[src/rtl/my_adder_pkg.sv]
// Shared definitions for the serial adder: state encoding and default operand width.
package my_adder_pkg;

  localparam logic [1:0]  ST_IDLE       = 2'd0;
  localparam logic [1:0]  ST_RUN        = 2'd1;
  localparam logic [1:0]  ST_DONE       = 2'd2;
  localparam int unsigned ADD_WIDTH_DEF = 8;

  typedef enum logic [1:0] {
    SA_IDLE = ST_IDLE,
    SA_RUN  = ST_RUN,
    SA_DONE = ST_DONE
  } sa_state_e;

endpackage

[src/rtl/my_serial_adder_if.sv]
// Request/result bundle of the bit-serial adder; Ov exists only when SERIAL_ADD_OVF_EN is defined.
interface my_serial_adder_if
  import my_adder_pkg::*;
#(
  parameter int unsigned WIDTH = ADD_WIDTH_DEF
);

  logic             start;
  logic [WIDTH-1:0] A;
  logic [WIDTH-1:0] B;
  logic             Ci;
  logic             busy;
  logic             done;
  logic [WIDTH-1:0] S;
  logic             Co;
`ifdef SERIAL_ADD_OVF_EN
  logic             Ov;
`endif

  modport master (
    output start, A, B, Ci,
`ifdef SERIAL_ADD_OVF_EN
    input  Ov,
`endif
    input  busy, done, S, Co
  );

  modport slave (
    input  start, A, B, Ci,
`ifdef SERIAL_ADD_OVF_EN
    output Ov,
`endif
    output busy, done, S, Co
  );

endinterface

[src/rtl/my_fadder2.sv]
// Single-bit combinational full adder cell.
module my_fadder2 (
  input  logic a,
  input  logic b,
  input  logic ci,
  output logic s,
  output logic co
);

  assign s  = a ^ b ^ ci;
  assign co = (a & b) | (a & ci) | (b & ci);

endmodule

[src/rtl/my_serial_adder.sv]
// Bit-serial WIDTH-bit adder, LSB first, one full-adder stage per clock.
// Optional signed-overflow output Ov under macro SERIAL_ADD_OVF_EN.
module my_serial_adder
  import my_adder_pkg::*;
#(
  parameter int unsigned WIDTH = ADD_WIDTH_DEF
) (
  input  logic            clk,
  input  logic            rst_n,
  my_serial_adder_if.slave bus
);

  localparam int unsigned CNT_W = $clog2(WIDTH);

  sa_state_e        state_q, state_d;
  logic [WIDTH-1:0] a_sr, b_sr, s_sr;
  logic             cy;
  logic [CNT_W-1:0] cnt;
  logic             fa_s, fa_co;
  logic             load_c, run_c, last_c;
  logic             busy_q, done_q, co_q;
  logic [WIDTH-1:0] s_q;

  my_fadder2 fa0 (
    .a  (a_sr[0]),
    .b  (b_sr[0]),
    .ci (cy),
    .s  (fa_s),
    .co (fa_co)
  );

  always_ff @(posedge clk or negedge rst_n) begin
    if (!rst_n) state_q <= SA_IDLE;
    else        state_q <= state_d;
  end

  // Next state and datapath strobes
  always_comb begin
    state_d = state_q;
    load_c  = 1'b0;
    run_c   = 1'b0;
    last_c  = 1'b0;
    case (state_q)
      SA_IDLE: begin
        if (bus.start) begin
          load_c  = 1'b1;
          state_d = SA_RUN;
        end
      end
      SA_RUN: begin
        run_c = 1'b1;
        if (cnt == CNT_W'(WIDTH - 1)) begin
          last_c  = 1'b1;
          state_d = SA_DONE;
        end
      end
      SA_DONE: begin
        if (bus.start) begin
          load_c  = 1'b1;
          state_d = SA_RUN;
        end else begin
          state_d = SA_IDLE;
        end
      end
      default: state_d = SA_IDLE;
    endcase
  end

  always_ff @(posedge clk or negedge rst_n) begin
    if (!rst_n) begin
      a_sr   <= '0;
      b_sr   <= '0;
      s_sr   <= '0;
      cy     <= 1'b0;
      cnt    <= '0;
      busy_q <= 1'b0;
      done_q <= 1'b0;
      s_q    <= '0;
      co_q   <= 1'b0;
    end else begin
      busy_q <= (state_d == SA_RUN);
      done_q <= last_c;
      if (load_c) begin
        a_sr <= bus.A;
        b_sr <= bus.B;
        cy   <= bus.Ci;
        cnt  <= '0;
        s_sr <= '0;
      end else if (run_c) begin
        a_sr <= {1'b0, a_sr[WIDTH-1:1]};
        b_sr <= {1'b0, b_sr[WIDTH-1:1]};
        s_sr <= {fa_s, s_sr[WIDTH-1:1]};
        cy   <= fa_co;
        cnt  <= cnt + CNT_W'(1);
      end
      // Result registers only move on the last bit, so they are never partial
      if (last_c) begin
        s_q  <= {fa_s, s_sr[WIDTH-1:1]};
        co_q <= fa_co;
      end
    end
  end

`ifdef SERIAL_ADD_OVF_EN
  logic ov_q;

  // Carry into the MSB differs from carry out of it on signed overflow
  always_ff @(posedge clk or negedge rst_n) begin
    if (!rst_n)      ov_q <= 1'b0;
    else if (last_c) ov_q <= cy ^ fa_co;
  end

  assign bus.Ov = ov_q;
`endif

  assign bus.busy = busy_q;
  assign bus.done = done_q;
  assign bus.S    = s_q;
  assign bus.Co   = co_q;

endmodule
[src/flat_wrapper.sv]
// flat-port wrapper written by rule: the top's interface ports become plain ports
module my_serial_adder_flat import my_adder_pkg::*;
#(
  parameter int unsigned WIDTH = ADD_WIDTH_DEF
)
  (clk, rst_n, bus_start, bus_A, bus_B, bus_Ci, bus_busy, bus_done, bus_S, bus_Co);
  my_serial_adder_if #(.WIDTH(WIDTH)) bus_i ();
  input  logic clk;
  input  logic rst_n;
  input wire logic [$bits(bus_i.start)-1:0] bus_start;
  input wire logic [$bits(bus_i.A)-1:0] bus_A;
  input wire logic [$bits(bus_i.B)-1:0] bus_B;
  input wire logic [$bits(bus_i.Ci)-1:0] bus_Ci;
  output wire logic [$bits(bus_i.busy)-1:0] bus_busy;
  output wire logic [$bits(bus_i.done)-1:0] bus_done;
  output wire logic [$bits(bus_i.S)-1:0] bus_S;
  output wire logic [$bits(bus_i.Co)-1:0] bus_Co;
  assign bus_i.start = bus_start;
  assign bus_i.A = bus_A;
  assign bus_i.B = bus_B;
  assign bus_i.Ci = bus_Ci;
  assign bus_busy = bus_i.busy;
  assign bus_done = bus_i.done;
  assign bus_S = bus_i.S;
  assign bus_Co = bus_i.Co;
  my_serial_adder #(.WIDTH(WIDTH)) u_core (.clk(clk), .rst_n(rst_n), .bus(bus_i));
endmodule
[config.mk]
export PLATFORM = asap7
export DESIGN_NAME = my_serial_adder_flat
export DESIGN_NICKNAME = d
export VERILOG_FILES = /design/src/rtl/my_adder_pkg.sv /design/src/rtl/my_serial_adder_if.sv /design/src/rtl/my_fadder2.sv /design/src/rtl/my_serial_adder.sv /design/src/flat_wrapper.sv
export SDC_FILE = /design/constraint.sdc
export NUM_CORES = 1
export LEC_CHECK = 0
export BUFFER_PORTS_ARGS = -buffer_cell BUFx2_ASAP7_75t_R
export CORE_ASPECT_RATIO = 0.6
export CORE_UTILIZATION = 57
export CORNER = BC
export DETAILED_ROUTE_END_ITERATION = 10
export PLACE_DENSITY_LB_ADDON = 0.05
export SYNTH_ARGS = -nofsm -noshare
export SYNTH_HDL_FRONTEND = slang
export SYNTH_SLANG_ARGS = --single-unit
[constraint.sdc]
# times in ps, capacitances in fF
create_clock -name clk -period 170 [get_ports clk]
set_clock_uncertainty 10 [all_clocks]
set_input_delay 25.5 -clock clk [delete_from_list [all_inputs] [get_ports clk]]
set_output_delay 25.5 -clock clk [all_outputs]
set_load 1 [all_outputs]
[asap7_excerpts/config.mk]
# Excerpt of asap7/config.mk
# The design's config.mk overrides what is set with ?=.
export DONT_USE_CELLS          = *x1p*_ASAP7* *xp*_ASAP7*
export DONT_USE_CELLS          += SDF* ICG*
export IO_PLACER_H             ?= M4
export IO_PLACER_V             ?= M5
export PLACE_DENSITY ?= 0.60
export MIN_ROUTING_LAYER       ?= M2
export MIN_CLK_ROUTING_LAYER   ?= M4
export MAX_ROUTING_LAYER       ?= M7
[asap7_excerpts/tech.lef]
# Excerpt of asap7/lef/asap7_tech_1x_201209.lef
LAYER M1
  TYPE ROUTING ;
  DIRECTION VERTICAL ;
  PITCH 0.036 ;
  WIDTH 0.018 ;
END M1
LAYER M2
  TYPE ROUTING ;
  DIRECTION HORIZONTAL ;
  WIDTH 0.018 ;
  PITCH 0.045 0.036 ;
END M2
LAYER M3
  TYPE ROUTING ;
  DIRECTION VERTICAL ;
  PITCH 0.036 ;
  WIDTH 0.018 ;
END M3
LAYER M4
  TYPE ROUTING ;
  DIRECTION HORIZONTAL ;
  PITCH 0.048 ;
  WIDTH 0.024 ;
END M4
LAYER M5
  TYPE ROUTING ;
  DIRECTION VERTICAL ;
  PITCH 0.048 ;
  WIDTH 0.024 ;
END M5
LAYER M6
  TYPE ROUTING ;
  DIRECTION HORIZONTAL ;
  PITCH 0.064 ;
  WIDTH 0.032 ;
END M6
LAYER M7
  TYPE ROUTING ;
  DIRECTION VERTICAL ;
  PITCH 0.064 ;
  WIDTH 0.032 ;
  TYPE ROUTING ;
  DIRECTION VERTICAL ;
END M7
# Excerpt of asap7/lef/asap7sc7p5t_28_R_1x_220121a.lef
SITE asap7sc7p5t
  CLASS CORE ;
  SIZE 0.054 BY 0.270 ;
END asap7sc7p5t
[asap7_excerpts/setRC.tcl]
# Excerpt of asap7/setRC.tcl
# kohm/um and fF/um, for estimates until the routed wires are extracted.
set_layer_rc -layer M2 -resistance 4.62311E-02 -capacitance 1.84542E-01
set_layer_rc -layer M3 -resistance 3.63251E-02 -capacitance 1.53955E-01
set_layer_rc -layer M4 -resistance 2.03083E-02 -capacitance 1.89434E-01
set_layer_rc -layer M5 -resistance 1.93005E-02 -capacitance 1.71593E-01
set_layer_rc -layer M6 -resistance 1.18619E-02 -capacitance 1.76146E-01
set_layer_rc -layer M7 -resistance 1.25311E-02 -capacitance 1.47030E-01
set_wire_rc -signal -resistance 3.23151E-02 -capacitance 1.73323E-01
set_wire_rc -clock -resistance 5.13971E-02 -capacitance 1.44549E-01
[asap7_excerpts/cells.lib]
/* Parts of the Liberty data used for synthesis and timing (excerpt, values as in the source). It
   holds, for a selection of cell families, the type with the most total area after synthesis of run
   1. Some cells of the worst setup path after synthesis of run 1 are included. Delay tables are
   given for some arcs of that path. Where several tables fit an arc's edges, the slowest sets its
   delay; tables that set no delay on this path are left out. Further tables are examples, with
   their first few index points only. Units and nominal conditions, the same in each file, are given
   once. Everything else is left out. */
/* asap7/lib/NLDM/asap7sc7p5t_AO_RVT_FF_nldm_211120.lib.gz */
library (asap7sc7p5t_AO_RVT_FF_nldm_211120) {
  delay_model : table_lookup;
  capacitive_load_unit (1,ff);
  leakage_power_unit : "1pW";
  time_unit : "1ps";
  voltage_unit : "1V";
  input_threshold_pct_fall : 50;
  input_threshold_pct_rise : 50;
  nom_temperature : 0;
  nom_voltage : 0.77;
  output_threshold_pct_fall : 50;
  output_threshold_pct_rise : 50;
  slew_lower_threshold_pct_fall : 10;
  slew_lower_threshold_pct_rise : 10;
  slew_upper_threshold_pct_fall : 90;
  slew_upper_threshold_pct_rise : 90;
  operating_conditions (PVT_0P77V_0C) {
    process : 1;
    temperature : 0;
    voltage : 0.77;
  }
  power_lut_template (power_template_7x7_x1) {
    variable_1 : input_transition_time;
    variable_2 : total_output_net_capacitance;
  }
  cell (AO31x2_ASAP7_75t_R) {
    area : 0.23328;
    leakage_power () {
      value : 141.733;
    }
    pin (Y) {
      direction : output;
      function : "(A1 * A2 * A3) + (B)";
      internal_power () {
        related_pin : "B";
        when : "(!A1 * !A2 * !A3)";
        rise_power (power_template_7x7_x1) {
          index_1 ("5, 10");
          index_2 ("1.44, 2.88, 5.76");
          values ( \
            "0.177666, 0.188503, 0.199898", \
            "0.165743, 0.174831, 0.186304" \
          );
        }
      }
    }
    pin (A1) {
      direction : input;
      capacitance : 1.23661;
      rise_capacitance : 1.22024;
      fall_capacitance : 1.23661;
    }
    pin (A2) {
      direction : input;
      capacitance : 1.15767;
      rise_capacitance : 1.15767;
      fall_capacitance : 1.15603;
    }
    pin (A3) {
      direction : input;
      capacitance : 1.1476;
      rise_capacitance : 1.1476;
      fall_capacitance : 1.14603;
    }
    pin (B) {
      direction : input;
      capacitance : 0.995971;
      rise_capacitance : 0.995971;
      fall_capacitance : 0.99529;
    }
  }
}
/* asap7/lib/NLDM/asap7sc7p5t_INVBUF_RVT_FF_nldm_220122.lib.gz */
library (asap7sc7p5t_INVBUF_RVT_FF_nldm_211120) {
  lu_table_template (delay_template_7x7_x1) {
    variable_1 : input_net_transition;
    variable_2 : total_output_net_capacitance;
  }
  cell (BUFx3_ASAP7_75t_R) {
    area : 0.08748;
    pin (Y) {
      direction : output;
      function : "A";
      timing () {
        related_pin : "A";
        timing_sense : positive_unate;
        timing_type : combinational;
        cell_fall (delay_template_7x7_x1) {
          index_1 ("5, 10, 20, 40, 80, 160, 320");
          index_2 ("1.44, 2.88, 5.76, 11.52, 23.04, 46.08, 92.16");
          values ( \
            "12.1753, 13.7857, 16.5021, 21.2998, 30.376, 48.2728, 83.9723", \
            "13.7892, 15.4008, 18.1104, 22.91, 31.9999, 49.9048, 85.5989", \
            "16.8735, 18.4813, 21.196, 26.0084, 35.091, 52.977, 88.6855", \
            "21.4569, 23.1935, 26.0286, 30.9357, 40.0614, 57.9568, 93.6266", \
            "27.9178, 29.7985, 32.795, 37.8172, 47.0131, 64.9496, 100.498", \
            "36.7644, 38.8452, 42.1467, 47.4446, 56.6964, 74.5096, 110.114", \
            "49.6091, 51.953, 55.6697, 61.3955, 71.0156, 88.8578, 124.479" \
          );
        }
      }
    }
    pin (A) {
      direction : input;
      capacitance : 0.693513;
      rise_capacitance : 0.693366;
      fall_capacitance : 0.693513;
    }
  }
  cell (INVx1_ASAP7_75t_R) {
    area : 0.04374;
    leakage_power () {
      value : 32.6162;
    }
    pin (Y) {
      direction : output;
      function : "!A";
    }
    pin (A) {
      direction : input;
      capacitance : 0.683716;
      rise_capacitance : 0.683678;
      fall_capacitance : 0.683716;
    }
  }
}
/* asap7/lib/NLDM/asap7sc7p5t_OA_RVT_FF_nldm_211120.lib.gz */
library (asap7sc7p5t_OA_RVT_FF_nldm_211120) {
  lu_table_template (delay_template_7x7_x1) {
    variable_1 : input_net_transition;
    variable_2 : total_output_net_capacitance;
  }
  cell (OAI22x1_ASAP7_75t_R) {
    area : 0.1458;
    pin (Y) {
      direction : output;
      function : "(!A1 * !A2) + (!B1 * !B2)";
      timing () {
        related_pin : "B1";
        timing_sense : negative_unate;
        timing_type : combinational;
        when : "(A1 * A2 * !B2)";
        cell_rise (delay_template_7x7_x1) {
          index_1 ("5, 10, 20, 40, 80, 160, 320");
          index_2 ("0.72, 1.44, 2.88, 5.76, 11.52, 23.04, 46.08");
          values ( \
            "9.0792, 10.9483, 14.6566, 22.0105, 36.6441, 65.8861, 124.342", \
            "10.254, 12.1332, 15.8606, 23.193, 37.9026, 67.1224, 125.562", \
            "12.2839, 14.3653, 18.1812, 25.6283, 40.3101, 69.5932, 128.066", \
            "15.2941, 17.7938, 22.257, 30.334, 44.9173, 74.4118, 132.763", \
            "19.7736, 22.8673, 28.218, 37.8692, 54.45, 84.0904, 142.478", \
            "26.6238, 30.4431, 37.1808, 49.0682, 68.8373, 102.357, 162.346", \
            "37.1931, 42.0847, 50.809, 65.5356, 90.0604, 130.354, 199.011" \
          );
        }
      }
    }
    pin (A1) {
      direction : input;
      capacitance : 1.19764;
      rise_capacitance : 1.18129;
      fall_capacitance : 1.19764;
    }
    pin (A2) {
      direction : input;
      capacitance : 1.33519;
      rise_capacitance : 1.33519;
      fall_capacitance : 1.33423;
    }
    pin (B1) {
      direction : input;
      capacitance : 1.10439;
      rise_capacitance : 1.10301;
      fall_capacitance : 1.10439;
    }
    pin (B2) {
      direction : input;
      capacitance : 1.24926;
      rise_capacitance : 1.24926;
      fall_capacitance : 1.23281;
    }
  }
}
/* asap7/lib/NLDM/asap7sc7p5t_SIMPLE_RVT_FF_nldm_211120.lib.gz */
library (asap7sc7p5t_SIMPLE_RVT_FF_nldm_250407) {
  cell (AND3x1_ASAP7_75t_R) {
    area : 0.08748;
    cell_leakage_power : 64.4823;
    leakage_power () {
      value : 64.4823;
    }
    pin (Y) {
      direction : output;
      function : "(A * B * C)";
    }
    pin (A) {
      direction : input;
      capacitance : 0.653322;
      rise_capacitance : 0.652422;
      fall_capacitance : 0.653322;
    }
    pin (B) {
      direction : input;
      capacitance : 0.612447;
      rise_capacitance : 0.612447;
      fall_capacitance : 0.601276;
    }
    pin (C) {
      direction : input;
      capacitance : 0.645417;
      rise_capacitance : 0.645417;
      fall_capacitance : 0.633478;
    }
  }
}
/* asap7/lib/NLDM/asap7sc7p5t_SEQ_RVT_FF_nldm_220123.lib */
library (asap7sc7p5t_SEQ_RVT_FF_nldm_220123) {
  lu_table_template (delay_template_7x7) {
    variable_1 : input_net_transition;
    variable_2 : total_output_net_capacitance;
  }
  power_lut_template (passive_power_template_7x1) {
    variable_1 : input_transition_time;
  }
  cell (DFFASRHQNx1_ASAP7_75t_R) {
    area : 0.37908;
    leakage_power () {
      value : 190.671;
    }
    pin (QN) {
      direction : output;
      function : "IQN";
      timing () {
        related_pin : "CLK";
        timing_sense : non_unate;
        timing_type : rising_edge;
        cell_rise (delay_template_7x7) {
          index_1 ("5, 10, 20, 40, 80, 160, 320");
          index_2 ("0.72, 1.44, 2.88, 5.76, 11.52, 23.04, 46.08");
          values ( \
            "36.9439, 40.4758, 46.3054, 55.9834, 72.4464, 103.23, 163.707", \
            "38.459, 42.001, 47.8334, 57.5094, 74.0094, 104.727, 165.441", \
            "41.1668, 44.7092, 50.5411, 60.2201, 76.7139, 107.432, 168.159", \
            "45.1073, 48.6359, 54.4694, 64.1477, 80.6348, 111.372, 172.001", \
            "50.24, 53.786, 59.6159, 69.2883, 85.7843, 116.456, 177.253", \
            "56.9003, 60.432, 66.263, 75.9417, 92.3965, 123.158, 183.723", \
            "64.9872, 68.507, 74.3301, 83.9773, 100.474, 131.281, 191.669" \
          );
        }
      }
    }
    pin (CLK) {
      direction : input;
      capacitance : 0.503152;
      rise_capacitance : 0.503152;
      fall_capacitance : 0.502958;
      internal_power () {
        when : "(!D * !RESETN * !SETN * !QN)";
        rise_power (passive_power_template_7x1) {
          index_1 ("5, 10");
          values ( \
            "0.3345, 0.32966" \
          );
        }
      }
    }
    pin (D) {
      direction : input;
      capacitance : 0.623429;
      rise_capacitance : 0.623429;
      fall_capacitance : 0.620511;
    }
    pin (RESETN) {
      direction : input;
      capacitance : 0.802909;
      rise_capacitance : 0.802909;
      fall_capacitance : 0.800303;
    }
    pin (SETN) {
      direction : input;
      capacitance : 1.16446;
      rise_capacitance : 1.16211;
      fall_capacitance : 1.16446;
    }
    ff (IQN,IQNN) {
      clear : "!SETN";
      clocked_on : "CLK";
      next_state : "!D";
      preset : "!RESETN";
    }
  }
}
Yosys cells after proc, flatten, opt, wreduce, memory -nomap -nowiden:

Cells that the tools add are included.

* register bits: 41
* bits of input ports: 20
* word-level logic and storage cells: 44

* add/subtract/negate cells: 1
* equal/unequal tests: 4
* mux-type cells: 19
* bitwise operators: 7
* reduce and logical (&&, ||, !) cells: 3

Operator list (number)
* 8-bit two-way mux: 6
* 1-bit two-way mux: 8
* 3-bit two-way mux: 2
* 2-bit one-hot mux with 3 select lines: 1
* 2-bit by 1-bit equality test with 1-bit output (second input constant): 2
* 2-bit two-way mux: 2
* 3-bit by 1-bit adder with 3-bit output (second input constant): 1
* 1-bit bitwise AND: 3
* 3-bit equality test (second input constant): 1
* 2-bit equality test (second input constant): 1
* 2-bit zero test: 1
* 1-bit bitwise OR: 2
* 2-bit nonzero test: 1
* 2-bit OR reduction: 1
* 1-bit XOR: 2

Depth between registers and ports, before layout:

Gate-level depths: netlist of run 1.

* depth in word-level cells: 5
* mapped depth: 5
* mapped depth without buffers: 5

By module:

Synthesis of run 1 repeated with hierarchy kept, for this count alone.

* cell total of the unflattened synthesis: 185
* area, all modules: 29.262 sq um

By module, submodules not included
* my_serial_adder: times used 1, cells each 182, area an instance 28.912 sq um, seq. area each 14.405 sq um
* my_fadder2: times used 1, cells each 3, area an instance 0.350 sq um, seq. area each 0.000 sq um

Worst setup path after synthesis of run 1:

No wires, ideal clock.

* path type: flip-flop to flip-flop
* start point: register u_core.state_q[0]
* end point: register u_core.s_sr[2]
* setup time: 15.7 ps
* arrival time: 127.1 ps
* slack: 17.3 ps
* cell stages (with the launch flop): 6
* period minus slack after synthesis: 152.7 ps
* cells stage by stage: DFFASRHQNx1 > INVx2 > BUFx6f > AO21x1 > BUFx3 > OAI22x1

* cells in the longest elaborated chain, start to end: 4
* elaborated cells between the ends (all ways): 8
* classes of those cells: eq/ne (2); mux (3); reduce/logical (3)

RTL lines
* start, declared: line my_serial_adder.sv:15 `sa_state_e state_q, state_d;`
* start signal, assigned: line my_serial_adder.sv:34 `else state_q <= state_d;`
* 2-bit equality test / 2-bit zero test (equally long branches): line my_serial_adder.sv:43 `case (state_q)`
* 2-bit OR reduction (no line)
* 1-bit two-way mux
* 8-bit two-way mux / 2-bit nonzero test (equally long branches)
* end signal, assigned: line my_serial_adder.sv:92 `s_sr <= {fa_s, s_sr[WIDTH-1:1]};`
* end, declared: line my_serial_adder.sv:16 `logic [WIDTH-1:0] a_sr, b_sr, s_sr;`

Several ways; a longest one is shown, not always the timed one.
A chain may end at the register's enable or synchronous reset.

Worst setup path in the final report of run 1:

* start point: register u_core.state_q[0]
* end point: register u_core.cy

* cells in the longest elaborated chain, start to end: 4
* elaborated cells between the ends (all ways): 8
* classes of those cells: eq/ne (2); mux (3); reduce/logical (3)

RTL lines
* 2-bit equality test / 2-bit zero test (equally long branches): line my_serial_adder.sv:43
* 2-bit OR reduction (no line)
* 1-bit two-way mux
* 1-bit two-way mux / 2-bit nonzero test (equally long branches)
* end signal, assigned: line my_serial_adder.sv:86 `cy <= bus.Ci;`
* end signal, assigned: line my_serial_adder.sv:93 `cy <= fa_co;`
* end, declared: line my_serial_adder.sv:17 `logic cy;`

Several ways; a longest one is shown, not always the timed one.

Use of the excerpt's cells after synthesis of run 1:

Instances and area
* DFFASRHQNx1: number 38, area 14.405 sq um
* AO31x2: number 11, area 2.566 sq um
* AND3x1: number 17, area 1.487 sq um
* INVx1: number 32, area 1.400 sq um
* OAI22x1: number 7, area 1.021 sq um
* BUFx3: number 4, area 0.350 sq um
* types not in the excerpt (20): number 68, area 7.130 sq um
* all cells: number 177, area 28.358 sq um

Worst setup path after synthesis of run 1, arc by arc:

No wires, ideal clock.

* path type: flip-flop to flip-flop
* clock arrival at the launching flip-flop: 0.0 ps

Arcs
* DFFASRHQNx1: arc CLK->QN, transitions rise->rise, input slew 0.0 ps, output load 5.33 fF, arc delay 53.0 ps
* INVx2: arc A->Y, transitions rise->fall, input slew 41.4 ps, output load 2.60 fF, arc delay 12.0 ps
* BUFx6f: arc A->Y, transitions fall->fall, input slew 15.0 ps, output load 7.37 fF, arc delay 17.3 ps
* AO21x1: arc A2->Y, transitions fall->fall, input slew 9.8 ps, output load 0.69 fF, arc delay 14.8 ps
* BUFx3: arc A->Y, transitions fall->fall, input slew 7.2 ps, output load 7.73 fF, arc delay 18.8 ps
* OAI22x1: arc B1->Y, transitions fall->rise, input slew 15.9 ps, output load 0.62 fF, arc delay 11.2 ps

* arrival time: 127.1 ps
* required time: 144.3 ps
* slack: 17.3 ps

==> impl_metrics.ini, run 1 <==
[clock_network]
path_clk_slew_ps = 24
clock_latency_ps = 38
tritoncts = built
root_buffer = BUFx2
cts-htree-levels = 2
clock_path_buffers = 2
cts-buffers-inserted = 5
clock-sinks = 38

[setup_path]
path_cells = BUFx3 > BUFx4f > OA21x2 > AO221x1
cpMaxStageDelayCell = DFFASRHQNx1
critPathLaunchType = register
required_ps = 185
path_class = reg -> reg
crit_buf_inv = 2
worst_setup_path_end_kind = register
path_max_fanout = 22
crit_family = flip-flops
cp.arrival_ps = 180
max_stage_delay_ps = 51

[floorplanning]
ios = 31
die_h_um = 7.46
start_util = 0.609
rows = 19
dieArea_um2 = 82.9
fp.dieW_um = 11.1
coreArea_um2 = 46.5

[timing]
rsz0062_at_grt = no
clock.fmax_ghz = 6.04
setup-tns-final_ps = 0
min_period_over_period = 0.974
setup_viol = 0
drv_slew = 0
holdWs_ps = 2.80
tightest_slew_ps = 124
max_slew_margin = 0.611
fin_crit_ps = 166
worst_slack_ps = 4.42
hold_viol = 0

[synth]
syn-cell-area_um2 = 28.4
synth_area_leader_cell = DFFASRHQNx1
ys_ff_latch = 38
syn_area_per_cell_um2 = 0.160
synthCells = 177
ys_types = 26
synth_warnings = 1
netlist.area_leader.share = 0.508
netlist_top_cells_area = DFFASRHQNx1 51%, AO31x2 9.0%, AND3x1 5.2%
seq_area_frac_synth = 0.508

[global_routing]
grt_max_degree = 39
track_usage = 0.0813
grt_pass1_wl_um = 881
grt_overflow_total = 0
grt_pass1_vias = 1905

[final_layout]
syn2layout_area_growth_pct = 25.5
drive_gt1_frac = 0.326
diodes = 0
fill_cells = 231
layout_common_cells = 54 x BUFx2, 38 x DFFASRHQNx1, 38 x TIEHIx1
stdcell_count = 308
final_common_cell = BUFx2
finish.utilization = 0.764
final_net_count = 292
design_area_um2 = 35.6

[placement]
place_congestion = 0.530
hpwl_um = 371
place_inst = 277
dp_slack_ps = 4.96
place_area_um2 = 33.0
io_buffers = 30

[job]
maxCapViolations = 0

[pwr]
power.density_mw_per_mm2 = 50700
power_leakage_nw = 15.4
power.total_mw = 1.80
ir_drop_v = 0.0151

[hold_path]
hold_path_class = in -> reg

[route]
firstDrtPassIters = 4
wl_um = 531
wl_per_cell_um = 1.72
drt-vias-per-instance = 6.67
drt_iter0_markers = 39
drcViolationCount = 0
wl_m4_um = 68
antenna_left = 0
route.m3.wl_um = 238
drt-m2-wl_um = 201
vias = 2053

[status]
status = completed
power by group:
part / switching (mW) / total [mW] / internal [mW] / leakage, nW
logic: 0.476 / 0.955 / 0.479 / 10.6
clock network: 0.101 / 0.167 / 0.0663 / 0.370
registers: 0.115 / 0.681 / 0.566 / 4.38
total: 0.692 / 1.80 / 1.11 / 15.4
final timing paths:
kind | start | endpoint | slack (ps) | cells after the start
hold reg to reg | u_core.s_sr[1] | u_core.s_sr[1] | 29 | 1
max in group asynchronous | rst_n | u_core.a_sr[4] | 114 | 2
min in group asynchronous | rst_n | u_core.bus.S[3] | 6 | 2
setup reg to reg | u_core.state_q[0] | u_core.cy | 4 | 4
hold / removal | bus_A[7] | u_core.a_sr[7] | 3 | 3
setup / recovery | u_core.state_q[0] | u_core.cy | 4 | 4
Yosys cell counts:
library cell	number
INVx2	1
OR5x1	1
AOI21x1	9
DFFASRHQNx1	38
AND4x1	9
BUFx2	8
NOR3x1	1
BUFx3	4
AND2x2	1
NOR2x1	1
AO221x1	6
OAI21x1	1
BUFx6f	2
INVx1	32
TIEHIx1	1
OR3x1	9
OAI22x1	7
OA31x2	1
NAND2x2	1
AND3x1	17
FAx1	1
AO31x2	11
NAND2x1	1
OA21x2	1
AO32x1	2
AO21x1	11
state kept, by name, summed over array words and instances, names as in the netlist:
| signal | count |
|---|---|
| u_core.cnt | 3 |
| u_core.bus.Co | 1 |
| u_core.state_q | 1 |
| u_core.s_sr | 7 |
| u_core.a_sr | 8 |
| u_core.cy | 1 |
| u_core.bus.S | 8 |
| u_core.b_sr | 8 |
| u_core.bus.done | 1 |
cell families after synthesis:
kind of cell	after synthesis	share of synthesized area
flops	38	0.508
buf+inv	47	0.0946
fa+ha+maj	1	0.00720
other cells	1	0.00154
compound gates	49	0.252
simple gates	41	0.137
worst reg2reg max path: stages, from the launching register on:
cell	delay, ps
DFFASRHQNx1	51
BUFx3	20
BUFx4f	23
OA21x2	29
AO221x1	21
routing by layer:
layer  track usage  vias up  share of wire
M1               -      762              -
M2           0.201     1103           0.38
M3           0.142      162           0.45
M4          0.0316       26           0.13
M5          0.0279        0          0.041
M6               0        0              0
M7               0        -              0
final cells by class:
type | instances | area, µm² | area share
flip-flops and latches | 38 | 14.4 | 0.405
multi-input cells | 92 | 11.3 | 0.319
repair buffers | 63 | 5.03 | 0.141
tie cells | 38 | 1.66 | 0.0467
inverters | 33 | 1.49 | 0.0418
well taps | 38 | 1.11 | 0.0311
clock buffers | 6 | 0.539 | 0.0152
what timing repair did:
item	in CTS	in global routing
setup buffers	2	3
hold buffers	18	1
pin swaps	0	1
gates resized for setup	4	2
gates cloned	0	1
endpoints found under the hold margin	36	1
setup endpoints to repair	2	13
Power figures use the tool's default switching activity.
==> run 2: changes to the inputs <==
PLACE_DENSITY = 0.78   (was unset)
PLACE_DENSITY_LB_ADDON = unset   (was 0.05)
==> run 2 against run 1 <==
- sequential power fell by 0.6%
- sequential share of layout area is 1.4 points lower
- routed wire length is 13% higher
- via count increased by 4.9%
- utilization up 2.7 points
- total power grew 4.4%
- die area unchanged
- critical path depth stayed put
==> impl_metrics.ini, run 2 (synthesis gave the netlist of run 1 again) <==
[pwr]
power.density_mw_per_mm2 = 51100
power_leakage_nw = 16.8
power.total_mw = 1.88
ir_drop_v = 0.0164

[setup_path]
path_class = reg -> reg
path_max_fanout = 16
critPathLaunch = u_core.bus.done
cp.arrival_ps = 184
required_ps = 185
r2r-start = u_core.bus.done
worst_setup_path_end_kind = register
r2r_end = u_core.s_sr[5]
reg2reg_slack_ps = 0.5
critPathLaunchType = register
critPathCapture = u_core.s_sr[5]
r2r_cells = 4

[clock_network]
clock-sinks = 38
clock_latency_ps = 39
tritoncts = built
clock_path_buffers = 2
cts-htree-levels = 2
path_clk_slew_ps = 27
root_buffer = BUFx2
cts-buffers-inserted = 5

[placement]
dp_slack_ps = 4.67
place_congestion = 0.508
io_buffers = 30
hpwl_um = 385
place_inst = 280
place_area_um2 = 33.3

[timing]
rsz0062_at_grt = yes
setup-tns-final_ps = 0
fin_crit_ps = 170
worst_slack_ps = 0.490
tightest_slew_ps = 129
drv_slew = 0
hold_viol = 0
min_period_over_period = 0.997
max_slew_margin = 0.596
clock.fmax_ghz = 5.90
holdWs_ps = 1.91
setup_viol = 0

[final_layout]
fill_cells = 209
diodes = 0
stdcell_count = 320
final_common_cell = BUFx2
syn2layout_area_growth_pct = 29.8
layout_common_cells = 55 x BUFx2, 38 x DFFASRHQNx1, 38 x TIEHIx1
drive_gt1_frac = 0.351
design_area_um2 = 36.8
final_net_count = 302
finish.utilization = 0.791

[status]
status = completed

[hold_path]
hold_path_class = in -> reg

[route]
route.m3.wl_um = 282
wl_m4_um = 84
drt-m2-wl_um = 210
top_layer = M5
drcViolationCount = 0
vias = 2153
wl_per_cell_um = 1.88
firstDrtPassIters = 4
drt_iter0_markers = 36
wl_um = 601
drt-vias-per-instance = 6.73
antenna_left = 0

[floorplanning]
die_h_um = 7.46
start_util = 0.609
dieArea_um2 = 82.9
coreArea_um2 = 46.5
ios = 31
rows = 19
fp.dieW_um = 11.1

[global_routing]
grt_overflow_total = 0
track_usage = 0.0887
grt_pass1_wl_um = 946
grt_max_degree = 39
grt_pass1_vias = 1967

[job]
maxCapViolations = 0
[run 2: changes by cell type in the layout (fill, tap and decap cells not counted), sizes merged]
cell	previous run	this run
BUF	69	79
INV	33	35
[run 2: what timing repair did]
action,in CTS,in global routing
setup buffers,2,7
setup endpoints to repair,3,8
hold buffers,20,1
gates resized for setup,4,5
gates cloned,2,0
pin swaps,0,0
endpoints found under the hold margin,55,1
[run 2: critical path, stage by stage, from the launching register on]
cell         delay (ps)
DFFASRHQNx1          50
BUFx3                18
BUFx6f               16
AO21x1               38
OAI22x1              17
[run 2: worst min-delay path by stage]
stage                   start              to  cells after the start  slack (ps)
4_1_cts              bus_A[1]  u_core.a_sr[1]                      3           2
5_1_grt                bus_Ci       u_core.cy                      3         0.4
6_report             bus_A[1]  u_core.a_sr[1]                      3           2
3_3_place_gp   u_core.s_sr[1]  u_core.s_sr[1]                      1          29
3_5_place_dp   u_core.s_sr[1]  u_core.s_sr[1]                      1          29
2_1_floorplan           rst_n  u_core.a_sr[0]                      0          -1
[run 2: final cells by class]
type	count	area, µm²	share of cell area
tie cells	38	1.66	0.0451
repair buffers	73	6.15	0.167
multi-input cells	92	11.3	0.308
well taps	38	1.11	0.0301
clock inverters	2	0.146	0.00396
clock buffers	6	0.539	0.0147
inverters	33	1.47	0.0400
flip-flops and latches	38	14.4	0.391
[run 2: routing by layer]
layer,vias up,track usage
M3,191,0.164
M5,0,0.0285
M7,-,0
M1,784,-
M6,0,0
M4,29,0.0272
M2,1149,0.217
[run 2: where the power goes]
| group | internal (mW) | switching [mW] | leakage, nW |
|---|---|---|---|
| clock | 0.0728 | 0.114 | 0.468 |
| sequential | 0.566 | 0.111 | 4.38 |
| combinational | 0.517 | 0.502 | 12.0 |
==> run 3: changes to the inputs <==
CORE_ASPECT_RATIO = 1.2   (was 0.6)
==> run 3 against run 2 <==
- non-clock buffer count fell by 5
- register-to-register slack improved by 7 ps
- via count fell by 7.8%
- die area fell by 0.98%
- first-iteration DRC count fell by 17%
- critical path depth fell by 1
- combinational power fell by 5%
- sequential power barely moved
- global-route usage fell by 0.68 points
- cell count rose by 3.8%
- critical endpoint is now bus_done
- largest power group unchanged
==> impl_metrics.ini, run 3 (synthesis gave the netlist of run 1 again) <==
[status]
status = completed

[setup_path]
path_max_fanout = 3
critPathLaunchType = register
cp.arrival_ps = 129
path_class = reg -> out
critPathLaunch = u_core.bus.done
r2r-start = u_core.state_q[0]
worst_setup_path_end_kind = primary output
required_ps = 135

[clock_network]
root_buffer = BUFx2
clock-sinks = 38
cts-htree-levels = 2
clock_path_buffers = 2
cts-buffers-inserted = 5
path_clk_slew_ps = 28
clock_latency_ps = 39
tritoncts = built

[final_layout]
syn2layout_area_growth_pct = 29.6
layout_common_cells = 55 x BUFx2, 38 x DFFASRHQNx1, 38 x TIEHIx1
final_net_count = 296
diodes = 0
final_common_cell = BUFx2
design_area_um2 = 36.7
drive_gt1_frac = 0.333

[timing]
hold_viol = 0
fin_crit_ps = 165
setup-tns-final_ps = 0
max_slew_margin = 0.603
setup_viol = 0
tightest_slew_ps = 127
drv_slew = 0
rsz0062_at_grt = no
clock.fmax_ghz = 6.07
min_period_over_period = 0.970

[route]
drt_iter0_markers = 30
wl_per_cell_um = 1.52
firstDrtPassIters = 4
drcViolationCount = 0
drt-vias-per-instance = 5.98
antenna_left = 0
vias = 1985
wl_um = 504

[placement]
place_congestion = 0.505
place_area_um2 = 33.9
hpwl_um = 356
io_buffers = 30

[floorplanning]
coreArea_um2 = 48.2
ios = 31
die_h_um = 9.73
start_util = 0.589
dieArea_um2 = 82.1
fp.dieW_um = 8.44
rows = 28

[pwr]
p_sw_mw = 0.700
power.total_mw = 1.88
combPwrFrac = 0.516
internal-power_mw = 1.18
pwr-share-clk = 0.126
swShare = 0.372
power.density_mw_per_mm2 = 51200
power_leakage_nw = 15.9
pwr-share-seq = 0.358
ir_drop_v = 0.0102

[global_routing]
grt_max_degree = 39
grt_overflow_total = 0
grt_pass1_vias = 1951
grt_pass1_wl_um = 866
track_usage = 0.0819

[job]
maxCapViolations = 0

[hold_path]
hold_path_class = in -> async
run 3: cell types whose count changed in the layout (fill, tap and decap cells not counted), sizes merged:
cell	previous run	this run
BUF	79	75
INV	35	34
OA21	2	1
run 3: final cells by class:
| class | instances | area (µm²) |
|---|---|---|
| Inverter | 33 | 1.46 |
| Multi-Input combinational cell | 91 | 11.2 |
| Fill cell | 234 | 11.4 |
| Clock buffer | 7 | 0.831 |
| Tap cell | 56 | 1.63 |
| Timing Repair Buffer | 68 | 5.45 |
| Sequential cell | 38 | 14.4 |
| Tie cell | 38 | 1.66 |
| Clock inverter | 1 | 0.0729 |
run 3: metal layers:
layer,up-vias,wire [µm],GRT usage
M7,-,0,0
M6,0,0,0
M5,0,15,0.0256
M4,15,55,0.0355
M3,123,267,0.169
M2,1077,166,0.170
M1,770,-,-
run 3: final timing paths:
kind                                    to  slack, ps  cells past startpoint
hold reg to reg             u_core.s_sr[1]         29                      1
max in group asynchronous   u_core.b_sr[2]        115                      2
hold / removal             u_core.bus.S[1]          1                      2
setup / recovery                  bus_done          5                      3
min in group clk            u_core.b_sr[0]          2                      3
setup reg to reg            u_core.s_sr[6]          7                      4
run 3: through the flow:
step	hold WS, ps	instances	util	worst slack, ps
after detailed placement	28.6	300	0.704	10.1
after global placement	28.3	300	0.704	12.4
final	1.13	332	0.763	5.16
after global routing	0.635	332	0.763	2.54
after floorplan	-1.40	214	-	17.3
after CTS	1.59	331	0.760	0.379
run 3: power by group through the flow:
stage / combinational, mW / clock (mW) / sequential (mW)
after CTS: 0.961 / 0.237 / 0.675
after detailed placement: 0.920 / 0 / 0.692
final: 0.971 / 0.237 / 0.674
after floorplan: 0.762 / 0 / 0.682
after global routing: 1.02 / 0.245 / 0.683
after global placement: 0.908 / 0 / 0.690
run 3: critical path, stage by stage, from the launching register on:
cell         delay (ps)
DFFASRHQNx1          49
INVx1                14
BUFx6f               15
BUFx2                13
run 3: timing repair:
item / CTS / global route
gates resized for setup: 2 / 1
pin swaps: 0 / 1
setup endpoints to repair: 2 / 3
setup buffers: 3 / 1
hold buffers: 20 / 0
endpoints found under the hold margin: 55 / 0
